[src/rtl/fetch_stage.sv]
// rtl/fetch_stage.sv - instruction fetch stage with PC, imem handshake and IF/ID register
module fetch_stage #(
    parameter int                 PC_W     = 8,
    parameter int                 INSTR_W  = 16,
    parameter logic [PC_W-1:0]    RESET_PC = '0,
    parameter logic [INSTR_W-1:0] NOP      = '0
) (
    input  logic               clk,
    input  logic               rst,
    input  logic               pc_write,
    input  logic               if_id_write,
    input  logic               branch_taken,
    input  logic [PC_W-1:0]    branch_target,
    input  logic               flush,
    output logic               imem_req,
    output logic [PC_W-1:0]    imem_addr,
    input  logic               imem_ready,
    input  logic [INSTR_W-1:0] imem_rdata,
    output logic [PC_W-1:0]    pc,
    output logic [INSTR_W-1:0] if_id_instr,
    output logic [PC_W-1:0]    if_id_pc,
    output logic               if_id_valid,
    output logic [2:0]         if_id_rs,
    output logic [2:0]         if_id_rt
);

    typedef enum logic [1:0] {FETCH, HOLD, DROP} state_t;

    state_t             state;
    logic [PC_W-1:0]    fetch_addr;
    logic [INSTR_W-1:0] hold_instr;
    logic [PC_W-1:0]    hold_addr;
    logic               hold_adv;
    logic               accept;
    logic [PC_W-1:0]    addr_inc;
    logic [PC_W-1:0]    hold_inc;

    assign accept    = imem_req && imem_ready;
    assign addr_inc  = fetch_addr + PC_W'(1);
    assign hold_inc  = hold_addr + PC_W'(1);
    assign imem_addr = fetch_addr;
    assign if_id_rs  = if_id_instr[11:9];
    assign if_id_rt  = if_id_instr[8:6];

    always_ff @(posedge clk or posedge rst) begin
        if (rst) begin
            state       <= FETCH;
            pc          <= RESET_PC;
            fetch_addr  <= RESET_PC;
            imem_req    <= 1'b0;
            if_id_instr <= NOP;
            if_id_pc    <= '0;
            if_id_valid <= 1'b0;
            hold_instr  <= NOP;
            hold_addr   <= '0;
            hold_adv    <= 1'b0;
        end else if (branch_taken) begin
            pc          <= branch_target;
            if_id_instr <= NOP;
            if_id_pc    <= '0;
            if_id_valid <= 1'b0;
            hold_adv    <= 1'b0;
            imem_req    <= 1'b1;
            // A request still in flight must complete at its old address first.
            if (state == HOLD || accept || (state == FETCH && !imem_req)) begin
                fetch_addr <= branch_target;
                state      <= FETCH;
            end else begin
                state <= DROP;
            end
        end else begin
            case (state)
                FETCH: begin
                    imem_req <= 1'b1;
                    if (flush) begin
                        if_id_instr <= NOP;
                        if_id_pc    <= '0;
                        if_id_valid <= 1'b0;
                    end
                    if (accept) begin
                        if (if_id_write && !flush) begin
                            if_id_instr <= imem_rdata;
                            if_id_pc    <= fetch_addr;
                            if_id_valid <= 1'b1;
                        end else begin
                            hold_instr <= imem_rdata;
                            hold_addr  <= fetch_addr;
                            hold_adv   <= pc_write;
                            state      <= HOLD;
                            imem_req   <= 1'b0;
                        end
                        if (pc_write) begin
                            pc         <= addr_inc;
                            fetch_addr <= addr_inc;
                        end
                    end
                end
                HOLD: begin
                    if (flush) begin
                        if_id_instr <= NOP;
                        if_id_pc    <= '0;
                        if_id_valid <= 1'b0;
                    end else if (if_id_write) begin
                        if_id_instr <= hold_instr;
                        if_id_pc    <= hold_addr;
                        if_id_valid <= 1'b1;
                        state       <= FETCH;
                        imem_req    <= 1'b1;
                        // pc already moved past the buffered word if it advanced at capture.
                        if (pc_write && !hold_adv) begin
                            pc         <= hold_inc;
                            fetch_addr <= hold_inc;
                        end else begin
                            fetch_addr <= pc;
                        end
                    end
                end
                DROP: begin
                    imem_req <= 1'b1;
                    if (flush) begin
                        if_id_instr <= NOP;
                        if_id_pc    <= '0;
                        if_id_valid <= 1'b0;
                    end
                    if (accept) begin
                        fetch_addr <= pc;
                        state      <= FETCH;
                    end
                end
                default: state <= FETCH;
            endcase
        end
    end

endmodule

[config.mk]
export PLATFORM = ihp-sg13g2
export DESIGN_NAME = fetch_stage
export DESIGN_NICKNAME = d
export VERILOG_FILES = /design/src/rtl/fetch_stage.sv
export SDC_FILE = /design/constraint.sdc
export NUM_CORES = 1
export LEC_CHECK = 0
export BUFFER_PORTS_ARGS = -buffer_cell sg13g2_buf_2
export CAP_MARGIN = 0
export CORE_ASPECT_RATIO = 1.75
export CORE_MARGIN = 20
export CORE_UTILIZATION = 45
export DETAILED_ROUTE_END_ITERATION = 16
export PLACE_DENSITY = 0.67
export SYNTH_ARGS = -nofsm -noshare
export SYNTH_HDL_FRONTEND = slang
export SYNTH_SLANG_ARGS = --single-unit
export TNS_END_PERCENT = 1
[constraint.sdc]
create_clock -name clk -period 2.4 [get_ports clk]
set_clock_uncertainty 0.1 [all_clocks]
set_input_delay 0.24 -clock clk [delete_from_list [all_inputs] [get_ports clk]]
set_output_delay 0.24 -clock clk [all_outputs]
set_load 0.02 [all_outputs]
[ihp-sg13g2_excerpts/config.mk]
# Excerpt of ihp-sg13g2/config.mk
# The design's config.mk overrides what is set with ?=.
export DONT_USE_CELLS += \
sg13g2_lgcp_1 \
sg13g2_sighold \
sg13g2_slgcp_1 \
sg13g2_dfrbp_2
export IO_PLACER_V ?= Metal2
export IO_PLACER_H ?= Metal3
export CORE_MARGIN ?= 17.5
export PLACE_DENSITY ?= 0.65
export MIN_ROUTING_LAYER    ?= Metal2
export MAX_ROUTING_LAYER    ?= Metal5
[ihp-sg13g2_excerpts/tech.lef]
# Excerpt of ihp-sg13g2/lef/sg13g2_tech.lef
LAYER Metal2
  TYPE ROUTING ;
  DIRECTION VERTICAL ;
  PITCH 0.48 ;
  WIDTH 0.20 ;
END Metal2
LAYER Metal3
  TYPE ROUTING ;
  DIRECTION HORIZONTAL ;
  PITCH 0.42 ;
  WIDTH 0.20 ;
END Metal3
LAYER Metal4
  TYPE ROUTING ;
  DIRECTION VERTICAL ;
  PITCH 0.48 ;
  WIDTH 0.20 ;
END Metal4
LAYER Metal5
  TYPE ROUTING ;
  DIRECTION HORIZONTAL ;
  PITCH 0.42 ;
  WIDTH 0.20 ;
END Metal5
# Excerpt of ihp-sg13g2/lef/sg13g2_stdcell.lef
SITE CoreSite
  CLASS CORE ;
  SIZE 0.48 BY 3.78 ;
END CoreSite
[ihp-sg13g2_excerpts/setRC.tcl]
# Excerpt of ihp-sg13g2/setRC.tcl
# Resistance in kohm and capacitance in pF, per um of wire. Final timing uses extracted values instead.
set_layer_rc -layer Metal2 -resistance 2.53519E-03 -capacitance 1.69121E-04
set_layer_rc -layer Metal3 -resistance 1.54329E-03 -capacitance 1.82832E-04
set_layer_rc -layer Metal4 -resistance 6.31424E-04 -capacitance 1.66454E-04
set_layer_rc -layer Metal5 -resistance 6.84051E-04 -capacitance 8.57431E-05
set_wire_rc -signal -resistance 2.07259E-03 -capacitance 1.73072E-04
set_wire_rc -clock -resistance 2.48603E-03 -capacitance 1.44812E-04
[ihp-sg13g2_excerpts/cells.lib]
/* An excerpt, not the whole library; the values are those that the flow read. It holds, for a
   selection of cell families, the type with the most instances after synthesis of run 1. Some cells
   of the worst setup path after synthesis of run 1 are included. Some of that path's arcs have
   their delay table, with only the index points near the path's slews and loads. Where several
   tables fit an arc's edges, the slowest sets its delay; tables that set no delay on this path are
   left out. The other tables are samples, cut to their first index points. Everything else is left
   out. */
/* ihp-sg13g2/lib/sg13g2_stdcell_typ_1p20V_25C.lib */
library (sg13g2_stdcell_typ_1p20V_25C) {
  delay_model : table_lookup;
  capacitive_load_unit (1,pf);
  leakage_power_unit : "1pW";
  time_unit : "1ns";
  voltage_unit : "1V";
  nom_temperature : 25;
  nom_voltage : 1.2;
  operating_conditions (sg13g2_stdcell_typ_1p20V_25C) {
    process : 1;
    temperature : 25;
    voltage : 1.2;
  }
  power_lut_template (POWER_7x7ds1) {
    variable_1 : input_transition_time;
    variable_2 : total_output_net_capacitance;
  }
  lu_table_template (TIMING_DELAY_7x7ds1) {
    variable_1 : input_net_transition;
    variable_2 : total_output_net_capacitance;
  }
  power_lut_template (passive_POWER_7x1ds1) {
    variable_1 : input_transition_time;
  }
  cell (sg13g2_and2_1) {
    area : 9.072;
    pin (X) {
      direction : "output";
      function : "(A*B)";
      timing () {
        related_pin : "A";
        timing_sense : positive_unate;
        timing_type : combinational;
        cell_rise (TIMING_DELAY_7x7ds1) {
          index_1 ("0.0186, 0.0966");
          index_2 ("0.001, 0.0234");
          values ( \
            "0.0662975, 0.135082", \
            "0.0984872, 0.168245" \
          );
        }
      }
    }
    pin (A) {
      direction : "input";
      capacitance : 0.00254256;
    }
    pin (B) {
      direction : "input";
      capacitance : 0.00253612;
    }
  }
  cell (sg13g2_buf_4) {
    area : 14.5152;
    pin (X) {
      direction : "output";
      function : "A";
      timing () {
        related_pin : "A";
        timing_sense : positive_unate;
        timing_type : combinational;
        cell_rise (TIMING_DELAY_7x7ds1) {
          index_1 ("0.0186, 0.0966");
          index_2 ("0.001, 0.0936");
          values ( \
            "0.0708627, 0.146472", \
            "0.112562, 0.189354" \
          );
        }
      }
    }
    pin (A) {
      direction : "input";
      capacitance : 0.00370215;
    }
  }
  cell (sg13g2_dfrbpq_1) {
    area : 48.9888;
    cell_leakage_power : 510.516;
    pin (Q) {
      direction : "output";
      function : "IQ";
      timing () {
        related_pin : "CLK";
        timing_sense : non_unate;
        timing_type : rising_edge;
        cell_rise (TIMING_DELAY_7x7ds1) {
          index_1 ("0.0186, 0.0966, 0.174");
          index_2 ("0.0234, 0.039");
          values ( \
            "0.221556, 0.264872", \
            "0.259702, 0.303134", \
            "0.28525, 0.328671" \
          );
        }
      }
    }
    pin (CLK) {
      direction : "input";
      capacitance : 0.00276968;
      internal_power () {
        rise_power (passive_POWER_7x1ds1) {
          index_1 ("0.0186, 0.0966");
          values ( \
            "0.0110468, 0.0106605" \
          );
        }
      }
    }
    pin (D) {
      direction : "input";
      capacitance : 0.00141962;
    }
    pin (RESET_B) {
      direction : "input";
      capacitance : 0.00508666;
    }
    ff (IQ,IQN) {
      clear : "RESET_B'";
      clocked_on : "CLK";
      next_state : "D";
    }
  }
  cell (sg13g2_mux2_1) {
    area : 18.144;
    cell_leakage_power : 246.339;
    pin (X) {
      direction : "output";
      function : "(!S*A0)+(S*A1)";
      timing () {
        related_pin : "S";
        timing_sense : negative_unate;
        timing_type : combinational;
        when : "(A0 * !A1)";
        cell_fall (TIMING_DELAY_7x7ds1) {
          index_1 ("0.0186, 0.0966, 0.174");
          index_2 ("0.001, 0.0234");
          values ( \
            "0.138607, 0.204684", \
            "0.171992, 0.237997", \
            "0.193266, 0.259153" \
          );
        }
      }
      internal_power () {
        related_pin : "S";
        rise_power (POWER_7x7ds1) {
          index_1 ("0.0186, 0.0966");
          index_2 ("0.001, 0.0234");
          values ( \
            "0.00907677, 0.00945737", \
            "0.00898543, 0.00934673" \
          );
        }
      }
    }
    pin (A0) {
      direction : "input";
      capacitance : 0.00278055;
    }
    pin (A1) {
      direction : "input";
      capacitance : 0.00288461;
    }
    pin (S) {
      direction : "input";
      capacitance : 0.00505031;
    }
  }
  cell (sg13g2_nand2_1) {
    area : 7.2576;
    cell_leakage_power : 81.2456;
    pin (Y) {
      direction : "output";
      function : "!(A*B)";
    }
    pin (A) {
      direction : "input";
      capacitance : 0.00288593;
    }
    pin (B) {
      direction : "input";
      capacitance : 0.00297812;
    }
  }
  cell (sg13g2_nand3_1) {
    area : 9.072;
    pin (Y) {
      direction : "output";
      function : "!(A*B*C)";
      timing () {
        related_pin : "B";
        timing_sense : negative_unate;
        timing_type : combinational;
        cell_fall (TIMING_DELAY_7x7ds1) {
          index_1 ("0.0186, 0.0966, 0.174");
          index_2 ("0.001, 0.0234");
          values ( \
            "0.0533148, 0.188643", \
            "0.0793009, 0.223065", \
            "0.0964369, 0.254611" \
          );
        }
      }
    }
    pin (A) {
      direction : "input";
      capacitance : 0.00287977;
    }
    pin (B) {
      direction : "input";
      capacitance : 0.00300949;
    }
    pin (C) {
      direction : "input";
      capacitance : 0.00297917;
    }
  }
  cell (sg13g2_nor2_1) {
    area : 7.2576;
    pin (Y) {
      direction : "output";
      function : "!(A+B)";
      timing () {
        related_pin : "B";
        timing_sense : negative_unate;
        timing_type : combinational;
        cell_rise (TIMING_DELAY_7x7ds1) {
          index_1 ("0.0966, 0.174");
          index_2 ("0.001, 0.0234, 0.039");
          values ( \
            "0.0583183, 0.203188, 0.293381", \
            "0.0706742, 0.236449, 0.327929" \
          );
        }
      }
    }
    pin (A) {
      direction : "input";
      capacitance : 0.00304068;
    }
    pin (B) {
      direction : "input";
      capacitance : 0.00291906;
    }
  }
  cell (sg13g2_o21ai_1) {
    area : 9.072;
    cell_leakage_power : 126.64;
    pin (Y) {
      direction : "output";
      function : "!((A1+A2)*B1)";
    }
    pin (A1) {
      direction : "input";
      capacitance : 0.00337155;
    }
    pin (A2) {
      direction : "input";
      capacitance : 0.0033406;
    }
    pin (B1) {
      direction : "input";
      capacitance : 0.00320963;
    }
  }
}
# [Cells and area after synthesis of run 1, for the excerpt's cell types]
[synth_cell_usage] cell_type="dfrbpq_1" count=69 total_area_um2=3380.2
[synth_cell_usage] cell_type="o21ai_1" count=48 total_area_um2=435.5
[synth_cell_usage] cell_type="mux2_1" count=33 total_area_um2=598.8
[synth_cell_usage] cell_type="nand2_1" count=31 total_area_um2=225.0
[synth_cell_usage] cell_type="and2_1" count=28 total_area_um2=254.0
[synth_cell_usage] cell_type="nor2_1" count=19 total_area_um2=137.9
[synth_cell_usage] cell_type="nand3_1" count=5 total_area_um2=45.4
[synth_cell_usage] cell_type="buf_4" count=4 total_area_um2=58.1
[synth_cell_usage] cell_type="other types (26)" count=198 total_area_um2=2189.1
[synth_cell_usage] cell_type="all cells" count=435 total_area_um2=7323.8

# [Worst setup path after synthesis of run 1, arc by arc]
# OpenSTA, ideal clock, no wires.
[synth_path_start] path_kind="reg2reg" launch_clk_at_ns=0.0000
[synth_path_arcs] cell_type="dfrbpq_1" arc="CLK -> Q" edge_in_out="rise -> rise" in_slew_ns=0.0000 load_cap_pF=0.0287 cell_delay_ns=0.2272 t_out_ns=0.2272
[synth_path_arcs] cell_type="buf_8" arc="A -> X" edge_in_out="rise -> rise" in_slew_ns=0.1244 load_cap_pF=0.0195 cell_delay_ns=0.1100 t_out_ns=0.3371
[synth_path_arcs] cell_type="and2_1" arc="A -> X" edge_in_out="rise -> rise" in_slew_ns=0.0283 load_cap_pF=0.0027 cell_delay_ns=0.0754 t_out_ns=0.4125
[synth_path_arcs] cell_type="buf_2" arc="A -> X" edge_in_out="rise -> rise" in_slew_ns=0.0255 load_cap_pF=0.0151 cell_delay_ns=0.0811 t_out_ns=0.4936
[synth_path_arcs] cell_type="nand3_1" arc="B -> Y" edge_in_out="rise -> fall" in_slew_ns=0.0427 load_cap_pF=0.0106 cell_delay_ns=0.1203 t_out_ns=0.6139
[synth_path_arcs] cell_type="nor2_1" arc="B -> Y" edge_in_out="fall -> rise" in_slew_ns=0.1153 load_cap_pF=0.0039 cell_delay_ns=0.0804 t_out_ns=0.6943
[synth_path_arcs] cell_type="buf_4" arc="A -> X" edge_in_out="rise -> rise" in_slew_ns=0.0681 load_cap_pF=0.0480 cell_delay_ns=0.1361 t_out_ns=0.8304
[synth_path_arcs] cell_type="buf_8" arc="A -> X" edge_in_out="rise -> rise" in_slew_ns=0.0650 load_cap_pF=0.0510 cell_delay_ns=0.0981 t_out_ns=0.9285
[synth_path_arcs] cell_type="mux2_1" arc="S -> X" edge_in_out="rise -> fall" in_slew_ns=0.0403 load_cap_pF=0.0014 cell_delay_ns=0.1492 t_out_ns=1.0777
[synth_capture] arrival_ns=1.0777 required_ns=2.1784 setup_slack_ns=1.1007

==> run summary, run 1 <==
The initial utilization of the core area, before any placement, comes to 46.9%. The most common cell in the synthesized netlist was sg13g2_dfrbpq_1. After synthesis, the largest area contributor takes up 46.2% of total cell area.

The type of element launching the critical path was a flip-flop. The tools report the warning count from the yosys run as 1. The max-fanout violation count was 1.

In the final routing, the length of wire on Metal2 measures 8.99 mm. The CTS buffer count came out at 17. The tools report the maximum root-to-sink buffer count as 2. The minimum period implied by the final worst setup slack is 1.72 ns, and the combined buffer and inverter count along the critical path is 2.

The maximum fanout encountered on the critical timing path is 8. The number of different library cells used by synthesis comes to 34. The reg2reg setup slack is 0.68 ns, and the post-route cell area is 8620 um2. The number of antenna violations at the first check in global routing is 0. For the via count, the log shows 3576. The checks that failed: max-fanout violations. After clock tree synthesis, the clock-pin slew on the worst setup and hold paths is 0.03 ns.

The tightest slew margin relative to the limit is 83.0%, and the signed area change from the synthesized netlist to the final layout is 17.7%. For this design the ratio of total power to cell area is 512 nW/um2. During placement, the flow inserted port buffers numbering 78.

The number of vias per cell was 6.63. The first TritonRoute pass finished after 4 iterations. The floorplan has 43 rows. The core region is 15600 um2. Setup violations remaining at the end of the flow were counted as 0. Traced cell by cell, the critical path runs through buf_1, nand2b_1, nor2_1, buf_1, a22oi_1, o21ai_1.

The first global-routing pass estimated 24.9 mm of wire. For this run, the total global-route usage over all layers was measured as 8.11%. The run gives 7320 um2 as the summed instance area of the synthesized netlist.

The run gives 69 as the total clock sinks. Setup repair after global routing left no endpoint under its margin. After detailed routing, the average wire length per cell comes to 30.2 um. The logs give 0 ns for the accumulated negative setup slack and 0.0533 ns for the smallest hold slack. At the end of the flow the core is filled with cells to 55.2%. IR analysis of the VDD net gives a maximum drop of 5460 uV.

The uppermost layer routed is Metal5. The number of buffers inserted to repair setup after CTS was 0. The congestion estimate from routability-driven global placement came to 0.516.

CTS placed an instance of sg13g2_buf_8 at the clock tree root. Average instance area after synthesis: 16.8 um2. The tools report the placement-stage cell area as 7810 um2. The first routing iteration left 261 violations. In this design, the largest share of critical-path delay is due to simple AND/OR/NAND/NOR gates. TritonCTS built the clock tree. Post-CTS repair changed the size of 0 cells. For the final count of hold timing violations, the log shows 0. The max-slew violation count came out at 0.

Ranked by instance count, the synthesized netlist is headed by sg13g2_dfrbpq_1, sg13g2_o21ai_1, sg13g2_mux2_1. The min-delay analysis places its worst path in the category input pin to flip-flop. The logs give 435 for the number of standard cells after synthesis and 0 for the antenna diode count. The final layout contains routed wiring with a total length of 16.3 mm. The routed design uses 6.68 mm of Metal3 wire.

After synthesis, the cell types taking the most area are sg13g2_dfrbpq_1, sg13g2_mux2_1, sg13g2_o21ai_1, sg13g2_a221oi_1, sg13g2_a22oi_1. Number of global-route vias before repair: 3578. The total die area is 28500 um2, and the worst path required time is 2.46 ns.

The HPWL after detailed placement came out at 13.0 mm. The max-capacitance violation count was 0; the sequential share of the synthesized area was 46.2%. Data on the critical path arrives at its endpoint at 1.78 ns. The post-synth net total was 466; the highest cell delay on the worst timing path was 0.35 ns. The run gives 79 as the top-level I/O count. For the leakage component of the power, the log shows 0.492 uW. Most prevalent standard cell on the critical path: sg13g2_buf_1. The H-tree was split into 4 levels. Entering global routing, the biggest net connects 17 pins. Of the available clock period, the critical path in the final layout requires 71.8%. The register bit total from synthesis came out at 69.

In the synthesized netlist the dominant register cell turns out to be sg13g2_dfrbpq_1. The run gives 0 as the global-route congestion overflow total. The cell type with the highest aggregate area in the netlist is sg13g2_dfrbpq_1. For the final routed DRC violation total, the log shows 0. The net total in the final layout was 561; the final antenna-violating net count was 0. The Metal4 wire length was 614 um. The clock reaches the later pin of the worst-skew pair after 0.29 ns. The type of the worst setup path was flip-flop to flip-flop.

The post-route netlist has 20.2% of its cells at a drive strength greater than 1. Derived from the worst setup path, the maximum achievable clock frequency is 0.580 GHz. The flow ran to the end, but the final reports show violations.

At the pin with the least slew margin, the transition time is 0.427 ns. Tap insertion was completed with 0 tapcells. In this run the horizontal extent of the chip is 136 um. For this design, the slowest cell found on the critical path is sg13g2_nor2_1.

The floorplan step set the die height to 209 um. The tools report the quantity of hold-fixing buffers added after cts as 0. The worst setup path is captured at a flip-flop.
## routing by layer
metal / GRT usage (%) / vias to the layer above
Metal5: 0 / -
Metal1: - / 1798
Metal3: 11.4 / 92
Metal2: 22.0 / 1684
Metal4: 0.164 / 2
## cells by family (layout without fill, tap and decap cells)
kind of cell,after synthesis,after routing,share of synthesized area (%)
flip-flops,69,69,46.2
AO/OA/AOI/OAI,133,133,19.2
AND/OR/NAND/NOR,127,127,15.6
buffers and inverters,62,166,8.70
multiplexers,33,33,8.18
XOR/XNOR,11,11,2.18
## flip-flops by register name, summed over array words and instances (netlist names)
signal	cells
pc	8
imem_req	1
imem_addr	8
if_id_instr	16
if_id_valid	1
if_id_pc	8
state	2
hold_adv	1
hold_addr	8
hold_instr	16
## where the power goes
group	internal, uW	switching (uW)	total [uW]
Sequential	1940	200	2140
Combinational	383	477	860
Clock	1010	408	1420
Total	3330	1080	4420
## worst register-to-register path, stage delays in order, from the launching register on
cell             delay (ns)
sg13g2_dfrbpq_1        0.26
sg13g2_buf_1           0.19
sg13g2_nand2b_1        0.22
sg13g2_nor2_1          0.35
sg13g2_buf_1           0.25
sg13g2_a22oi_1         0.12
sg13g2_o21ai_1         0.11
## final cells by class
cell class	instances	area, um2
inverters	15	83.5
flip-flops and latches	69	3380
clock buffers	17	749
clock inverters	11	59.9
multi-input cells	304	3310
repair buffers	123	1040
fillers	862	6980
## stage by stage
stage	power (uW)	instances	worst slack, ns
after detailed placement	3010	511	0.674
after CTS	4440	539	0.678
after global routing	4600	539	0.516
after floorplan	2760	435	0.648
after global placement	2990	511	0.676
final	4420	539	0.676
## final timing paths
kind,startpoint,to,cells after the start
min reg2reg,if_id_instr[15],if_id_instr[15],2
max reg2reg,state[0],if_id_instr[11],6
max,state[0],if_id_instr[11],6
min,imem_rdata[14],hold_instr[14],2
max in group asynchronous,rst,hold_instr[4],5
min in group asynchronous,rst,imem_addr[2],2
## cells in the final DEF, fill, tap and decap left out
master           instances
sg13g2_a21o_1           13
sg13g2_a21oi_1          28
sg13g2_a21oi_2           1
sg13g2_a221oi_1         19
sg13g2_a22oi_1          24
sg13g2_and2_1           28
sg13g2_and3_1            2
sg13g2_and4_1            3
sg13g2_buf_1            42
sg13g2_buf_16           16
sg13g2_buf_2            81
sg13g2_buf_8             1
sg13g2_dfrbpq_1         69
sg13g2_inv_1            25
sg13g2_inv_2             1
sg13g2_mux2_1           33
sg13g2_nand2_1          31
sg13g2_nand2_2           6
sg13g2_nand2b_1          5
sg13g2_nand2b_2          1
sg13g2_nand3_1           5
sg13g2_nand3b_1          2
sg13g2_nand4_1           3
sg13g2_nor2_1           19
sg13g2_nor2b_1           7
sg13g2_nor2b_2           1
sg13g2_nor3_1            6
sg13g2_nor4_1            1
sg13g2_nor4_2            1
sg13g2_o21ai_1          48
sg13g2_or2_1             3
sg13g2_or3_1             3
sg13g2_xnor2_1           9
sg13g2_xor2_1            2
(Power assumes the default switching activity.)
==> inputs of run 2 (changes only) <==
==> constraint.sdc (replaced) <==
create_clock -name clk -period 1.78 [get_ports clk]
set_clock_uncertainty 0.1 [all_clocks]
set_input_delay 0.178 -clock clk [delete_from_list [all_inputs] [get_ports clk]]
set_output_delay 0.178 -clock clk [all_outputs]
set_load 0.02 [all_outputs]
==> run 2 against run 1 <==
The run still ends with max-fanout violations unresolved. Critical path depth down 1. Clock-buffer cell count unchanged. Power up 36%. Die area unchanged. Flip-flop and latch count unchanged. Clock power up 35%. First-iteration DRC count up 9.2%. Sequential power up 34%. Highest routed layer unchanged.
==> run summary, run 2 (synthesis gave the netlist of run 1 again) <==
The flow ran to the end, but the final reports show violations. The checks that failed: max-fanout violations. Setup repair after global routing left no endpoint under its margin. The minimum period implied by the final worst setup slack was 1.51 ns (-0.216 ns). The logs give 588 (+4.8%) for the net total in the final layout and 0 (unchanged) for the final antenna-violating net count.

The arrival time of the worst setup path is 1.58 ns (-0.20 ns). The tools report the start point of the critical path as imem_req. The highest achievable clock rate came out at 0.663 GHz (+14%).

The type of the worst setup path is flip-flop to flip-flop. The reg2reg setup slack was 0.27 ns (-0.40 ns); the worst-margin pin slew was 0.424 ns (-0.00296 ns). TritonCTS built the clock tree. The antenna diode count was 0 (unchanged). The number of buffers inserted to repair setup after CTS is 0 (unchanged).

The first-pass GRT wire length was 25.2 mm (+1.4%). The library cell used most frequently in the layout, excluding fill and tap cells, is sg13g2_buf_2. The run gives 0 (unchanged) as the final routed DRC violation total. The max-fanout violation count is 1 (unchanged). The well tap count was 0 (unchanged). Final setup violation count: 0 (unchanged). In this run the worst setup path terminates at hold_instr[12].

The depth of the worst register-to-register path was 5 (-1). In the layout the commonest cells are sg13g2_buf_2, sg13g2_dfrbpq_1, sg13g2_o21ai_1. In this run the worst hold path is classified as input pin to flip-flop.

Final clock period utilization by the worst path: 84.7% (+13 points). The tightest slew margin relative to the limit is 83.1% (+0.12 points), and the number of vias per cell is 6.41 (-3.3%). For the total global routing track utilization, the log shows 8.16% (+0.058 points). The global-route congestion overflow total was 0 (unchanged); the floorplan die height was 209 um (unchanged). The filler-free cell count of the finished design was 566 (+5.0%); the number of antenna violations at the first check in global routing was 0 (unchanged). The worst register-to-register path begins at imem_req. The depth of the CTS H-tree came out at 4 (unchanged).

The total clock sinks is 69 (unchanged). The max-capacitance violation count is 0 (unchanged), and the clock slew seen by the registers of the worst setup and hold paths is 0.03 ns (about the same). The power density normalized to cell area was 665 nW/um2 (+30%); the HPWL after detailed placement was 12.9 mm (-0.67%).

The signed area change from the synthesized netlist to the final layout is 23.1%, and the total die area is 28500 um2 (unchanged). The via count was 3630 (+1.5%). For the least setup slack across all paths after layout, the log shows 0.272 ns (-0.404 ns). The tools report the clock latency of the later-clocked register in the worst-skew pair as 0.29 ns (about the same). The leakage component of the power is 0.475 uW (-3.4%). Count of buffers inserted at the top-level ports: 78 (unchanged).

The tools report the final count of hold timing violations as 0 (unchanged). The accumulated negative setup slack is 0 ns (unchanged), and the number of instances resized during post-cts repair is 0 (unchanged). The tools report the routability-driven placement congestion ratio as 0.516 (about the same).

The logs give 4 (unchanged) for the iteration count of the initial detailed-routing pass and 3607 (+0.81%) for the number of global-route vias before repair. STA classifies the critical path endpoint as a flip-flop. The post-detailed-routing wire length came out at 16.4 mm (+0.93%).

The share of layout cells above drive strength 1 is 20.5% (+0.27 points), and the die boundary width is 136 um (unchanged). The worst register-to-register path ends at hold_instr[12]. The worst path required time was 1.85 ns (-0.61 ns). The tree is rooted in a sg13g2_buf_8.

In the final layout, the registers with the most flip-flops are hold_instr: 16 flops, if_id_instr: 16 flops. The top-level I/O count is 79 (unchanged), and the first-iteration detailed-routing DRC count is 285 (+9.2%). The run gives 17 (unchanged) as the CTS buffer count. Type of element launching the critical path: a flip-flop. The total number of placement rows was 43 (unchanged); the filler cell count in the final layout was 840 (-2.6%). The max-slew violation count is 0 (unchanged), and the maximum resistive drop on vdd is 8240 uV (+51%).

Maximum fanout encountered on the critical timing path: 8 (unchanged). Worst slack at placement: 0.266 ns (-0.408 ns). The logs give 2 (unchanged) for the maximum root-to-sink buffer count and 16 (+16) for the quantity of hold-fixing buffers added after cts.

The starting utilization of the core area is 46.9% (unchanged), and the cell count after placement is 522 (+2.2%). The average routed wire per standard cell is 29.0 um (-3.9%). The run gives 17 (unchanged) as the largest net degree at the start of global routing. The placeable core region was 15600 um2 (unchanged).
## run 2: changes by cell type in the layout (fill, tap and decap cells not counted)
cell	delta
sg13g2_dlygate4sd3_1	+16
sg13g2_buf_1	+4
sg13g2_buf_2	+4
sg13g2_buf_8	+3
## run 2: final cells by class
type | count | area [um2] | area share, %
Timing Repair Buffer | 150 | 1440 | 15.9
Inverter | 15 | 83.5 | 0.926
Clock buffer | 17 | 749 | 8.31
Sequential cell | 69 | 3380 | 37.5
Multi-Input combinational cell | 304 | 3310 | 36.7
Clock inverter | 11 | 59.9 | 0.664
## run 2: stage by stage
step / total power (uW) / hold slack [ns] / utilization, % / instance area (um2)
2_1_floorplan: 3720 / 0.199 / - / 7320
3_3_place_gp: 4030 / 0.171 / 50.9 / 7950
3_5_place_dp: 4070 / 0.175 / 50.9 / 7950
4_1_cts: 6030 / 0.00331 / 57.8 / 9020
5_1_grt: 6240 / 0.0134 / 57.8 / 9020
6_report: 5990 / 0.0155 / 57.8 / 9020
## run 2: report_power, final
part / internal, uW / switching [uW] / total (uW)
logic: 553 / 662 / 1210
clock network: 1360 / 557 / 1920
registers: 2620 / 243 / 2860
total: 4530 / 1460 / 5990
## run 2: worst min path at each step
stage          cells after the start            from  slack [ns]              to
4_1_cts                            2    branch_taken       0.003        imem_req
2_1_floorplan                      1   hold_instr[1]        0.20   hold_instr[1]
3_3_place_gp                       2  if_id_instr[5]        0.17  if_id_instr[5]
3_5_place_dp                       2     if_id_pc[4]        0.18     if_id_pc[4]
6_report                           2    branch_taken        0.02        imem_req
5_1_grt                            2    branch_taken        0.01        imem_req
## run 2: worst max-delay path, cell delays in order, from the launching register on
cell	delay, ns
sg13g2_dfrbpq_1	0.25
sg13g2_and2_1	0.17
sg13g2_nand3_1	0.17
sg13g2_nor2_1	0.22
sg13g2_buf_1	0.27
sg13g2_mux2_1	0.21
## run 2: routing by layer
metal	share of wire (%)	GRT usage (%)	wire length (um)
Metal5	0.0061	0	1
Metal4	5.3	0.0492	868
Metal2	54	22.7	8900
Metal3	41	11.1	6660
==> inputs of run 3 (changes only) <==
==> constraint.sdc (replaced) <==
create_clock -name clk -period 1.5 [get_ports clk]
set_clock_uncertainty 0.1 [all_clocks]
set_input_delay 0.15 -clock clk [delete_from_list [all_inputs] [get_ports clk]]
set_output_delay 0.15 -clock clk [all_outputs]
set_load 0.02 [all_outputs]
==> run 3 against run 2 <==
The run still ends with max-fanout violations unresolved. Hold slack improved by 0.014 ns. Combinational power up 26%. Routed wire length up 2.4%. Critical path depth grew 1. Utilization increased by 1.3 points. Clock-buffer cell count is the same. Design area up 2.2%. Global-route usage up 0.14 points. Non-clock buffer count increased by 20. Power grew 20%.
==> run summary, run 3 (synthesis gave the netlist of run 1 again) <==
The first-iteration detailed-routing DRC count came out at 186 (-35%). For the smallest hold slack, the log shows 0.0293 ns (+0.0139 ns). Type of element launching the critical path: a flip-flop.

The maximum root-to-sink buffer count is 2 (unchanged). The largest registers in the layout are hold_instr: 16 flops, if_id_instr: 16 flops. The leakage component of the power came out at 0.460 uW (-3.3%).

The logs give 0 ns (unchanged) for the accumulated negative setup slack and 3749 (+3.9%) for the number of global-route vias before repair. The die boundary width works out to 136 um (unchanged). The max-capacitance violation count is 0 (unchanged).

The iteration count of the initial detailed-routing pass was 4 (unchanged). The floorplan die height is 209 um (unchanged), and the final count of hold timing violations is 0 (unchanged). The tools report the net total in the final layout as 608 (+3.4%). The type of element capturing the critical path is a flip-flop. The antenna diode count was 0 (unchanged). The clock slew seen by the registers of the worst setup and hold paths is 0.03 ns (about the same), and the reg2reg setup slack is 0.12 ns (-0.16 ns). The final antenna-violating net count is 0 (unchanged), and the HPWL after detailed placement is 13.1 mm (+1.5%). The clock latency of the later-clocked register in the worst-skew pair came out at 0.29 ns (about the same). The share of layout cells above drive strength 1 was 21.7% (+1.2 points); the max-fanout violation count was 1 (unchanged).

The run finished, with violations left. For the tightest slew margin relative to the limit, the log shows 86.2% (+3.1 points). The maximum fanout encountered on the critical timing path was 8 (unchanged). The type of the worst setup path is flip-flop to flip-flop. Setup repair after global routing left no endpoint under its margin. The top-level I/O count was 79 (unchanged); the routability-driven placement congestion ratio was 0.515 (-0.25%). The final clock period utilization by the worst path is 92.3% (+7.6 points), and the max-slew violation count is 0 (unchanged). The cell count after placement is 542 (+3.8%), and the first-pass GRT wire length is 25.6 mm (+1.3%). The number of vias per cell is 6.44 (+0.47%), and the placeable core region is 15600 um2 (unchanged).

The run gives 43 (unchanged) as the total number of placement rows. The starting utilization of the core area is 46.9% (unchanged), and the Metal4 wire length is 1.07 mm (+23%). For the wire length on Metal2, the log shows 8.94 mm (+0.42%). Average routed wire per standard cell: 28.7 um (-1.1%). TritonCTS built the clock tree. The number of antenna violations at the first check in global routing is 0 (unchanged), and the total clock sinks is 69 (unchanged).

For the maximum resistive drop on vdd, the log shows 8580 uV (+4.1%). In this run the worst hold path is classified as input pin to asynchronous set/reset pin. The via count came out at 3776 (+4.0%). The run gives 1.57 ns (-0.28 ns) as the worst path required time. The tree is rooted in a sg13g2_buf_8.

The filler-free cell count of the finished design was 586 (+3.5%); the number of buffers inserted to repair setup after CTS was 0 (unchanged). The total global routing track utilization is 8.30% (+0.14 points). In the layout the commonest cells are sg13g2_buf_2, sg13g2_dfrbpq_1, sg13g2_buf_1. The highest achievable clock rate is 0.722 GHz (+8.9%), and the largest net degree at the start of global routing is 17 (unchanged). Count of buffers inserted at the top-level ports: 78 (unchanged). The total die area was 28500 um2 (unchanged); the well tap count was 0 (unchanged). Worst-margin pin slew: 0.346 ns (-0.0786 ns).

The post-detailed-routing wire length is 16.8 mm (+2.4%), and the global-route congestion overflow total is 0 (unchanged). The checks that failed: max-fanout violations. The leading cell type in the layout, fill and taps excluded was sg13g2_buf_2. The tools report the final routed DRC violation total as 0 (unchanged). The run gives 1.46 ns (-0.12 ns) as the arrival time of the worst setup path. The signed area change from the synthesized netlist to the final layout is 25.9%. The run gives 0 (unchanged) as the final setup violation count. The run gives 4 (unchanged) as the depth of the CTS H-tree.

The CTS buffer count was 17 (unchanged); the power density normalized to cell area was 778 nW/um2 (+17%). The wire length on Metal3 is 6.80 mm (+2.1%). The minimum period implied by the final worst setup slack is 1.38 ns (-0.124 ns).
==> run 3: where the power goes <==
part	internal (uW)	switching [uW]
Sequential	3100	258
Clock	1620	664
Combinational	697	837
==> run 3: timing repair <==
item                                    4_1_cts  5_1_grt
hold endpoints to repair                     24        0
gates resized for setup                       0        2
endpoints found under the setup margin        0        2
hold buffers                                 16        0
==> run 3: per-stage QoR <==
stage          setup slack, ns  total power (uW)  utilization, %  cell area [um2]
2_1_floorplan            0.201              4410               -             7330
3_3_place_gp             0.146              4850            52.2             8140
3_5_place_dp             0.130              4880            52.2             8140
4_1_cts                  0.111              7210            59.1             9220
5_1_grt                 0.0349              7480            59.1             9220
6_report                 0.115              7170            59.1             9220
==> run 3: final timing paths <==
check | startpoint | cells after the start | to
min in group clk | branch_target[2] | 3 | pc[2]
setup reg to reg | imem_req | 6 | hold_instr[2]
max in group asynchronous | rst | 4 | pc[0]
hold reg to reg | if_id_instr[12] | 2 | if_id_instr[12]
hold / removal | rst | 2 | if_id_pc[5]
setup / recovery | imem_req | 6 | hold_instr[2]
==> run 3: cell type report <==
type,count,area [um2]
Inverter,15,85.3
Clock inverter,11,59.9
Fill cell,859,6380
Timing Repair Buffer,170,1640
Clock buffer,17,749
Sequential cell,69,3380
Multi-Input combinational cell,304,3310
==> run 3: per-layer routing <==
layer	up-vias	share of wire, %	global-route usage [%]
Metal5	-	0.095	0
Metal4	4	6.4	0.394
Metal3	158	40	11.4
Metal2	1723	53	22.7
Metal1	1891	-	-
==> run 3: critical path, cell delays in order, from the launching register on <==
cell             delay (ns)
sg13g2_dfrbpq_1        0.26
sg13g2_and2_1          0.18
sg13g2_nand3_1         0.13
sg13g2_nor2_1          0.14
sg13g2_buf_8           0.13
sg13g2_buf_1           0.14
sg13g2_mux2_1          0.19
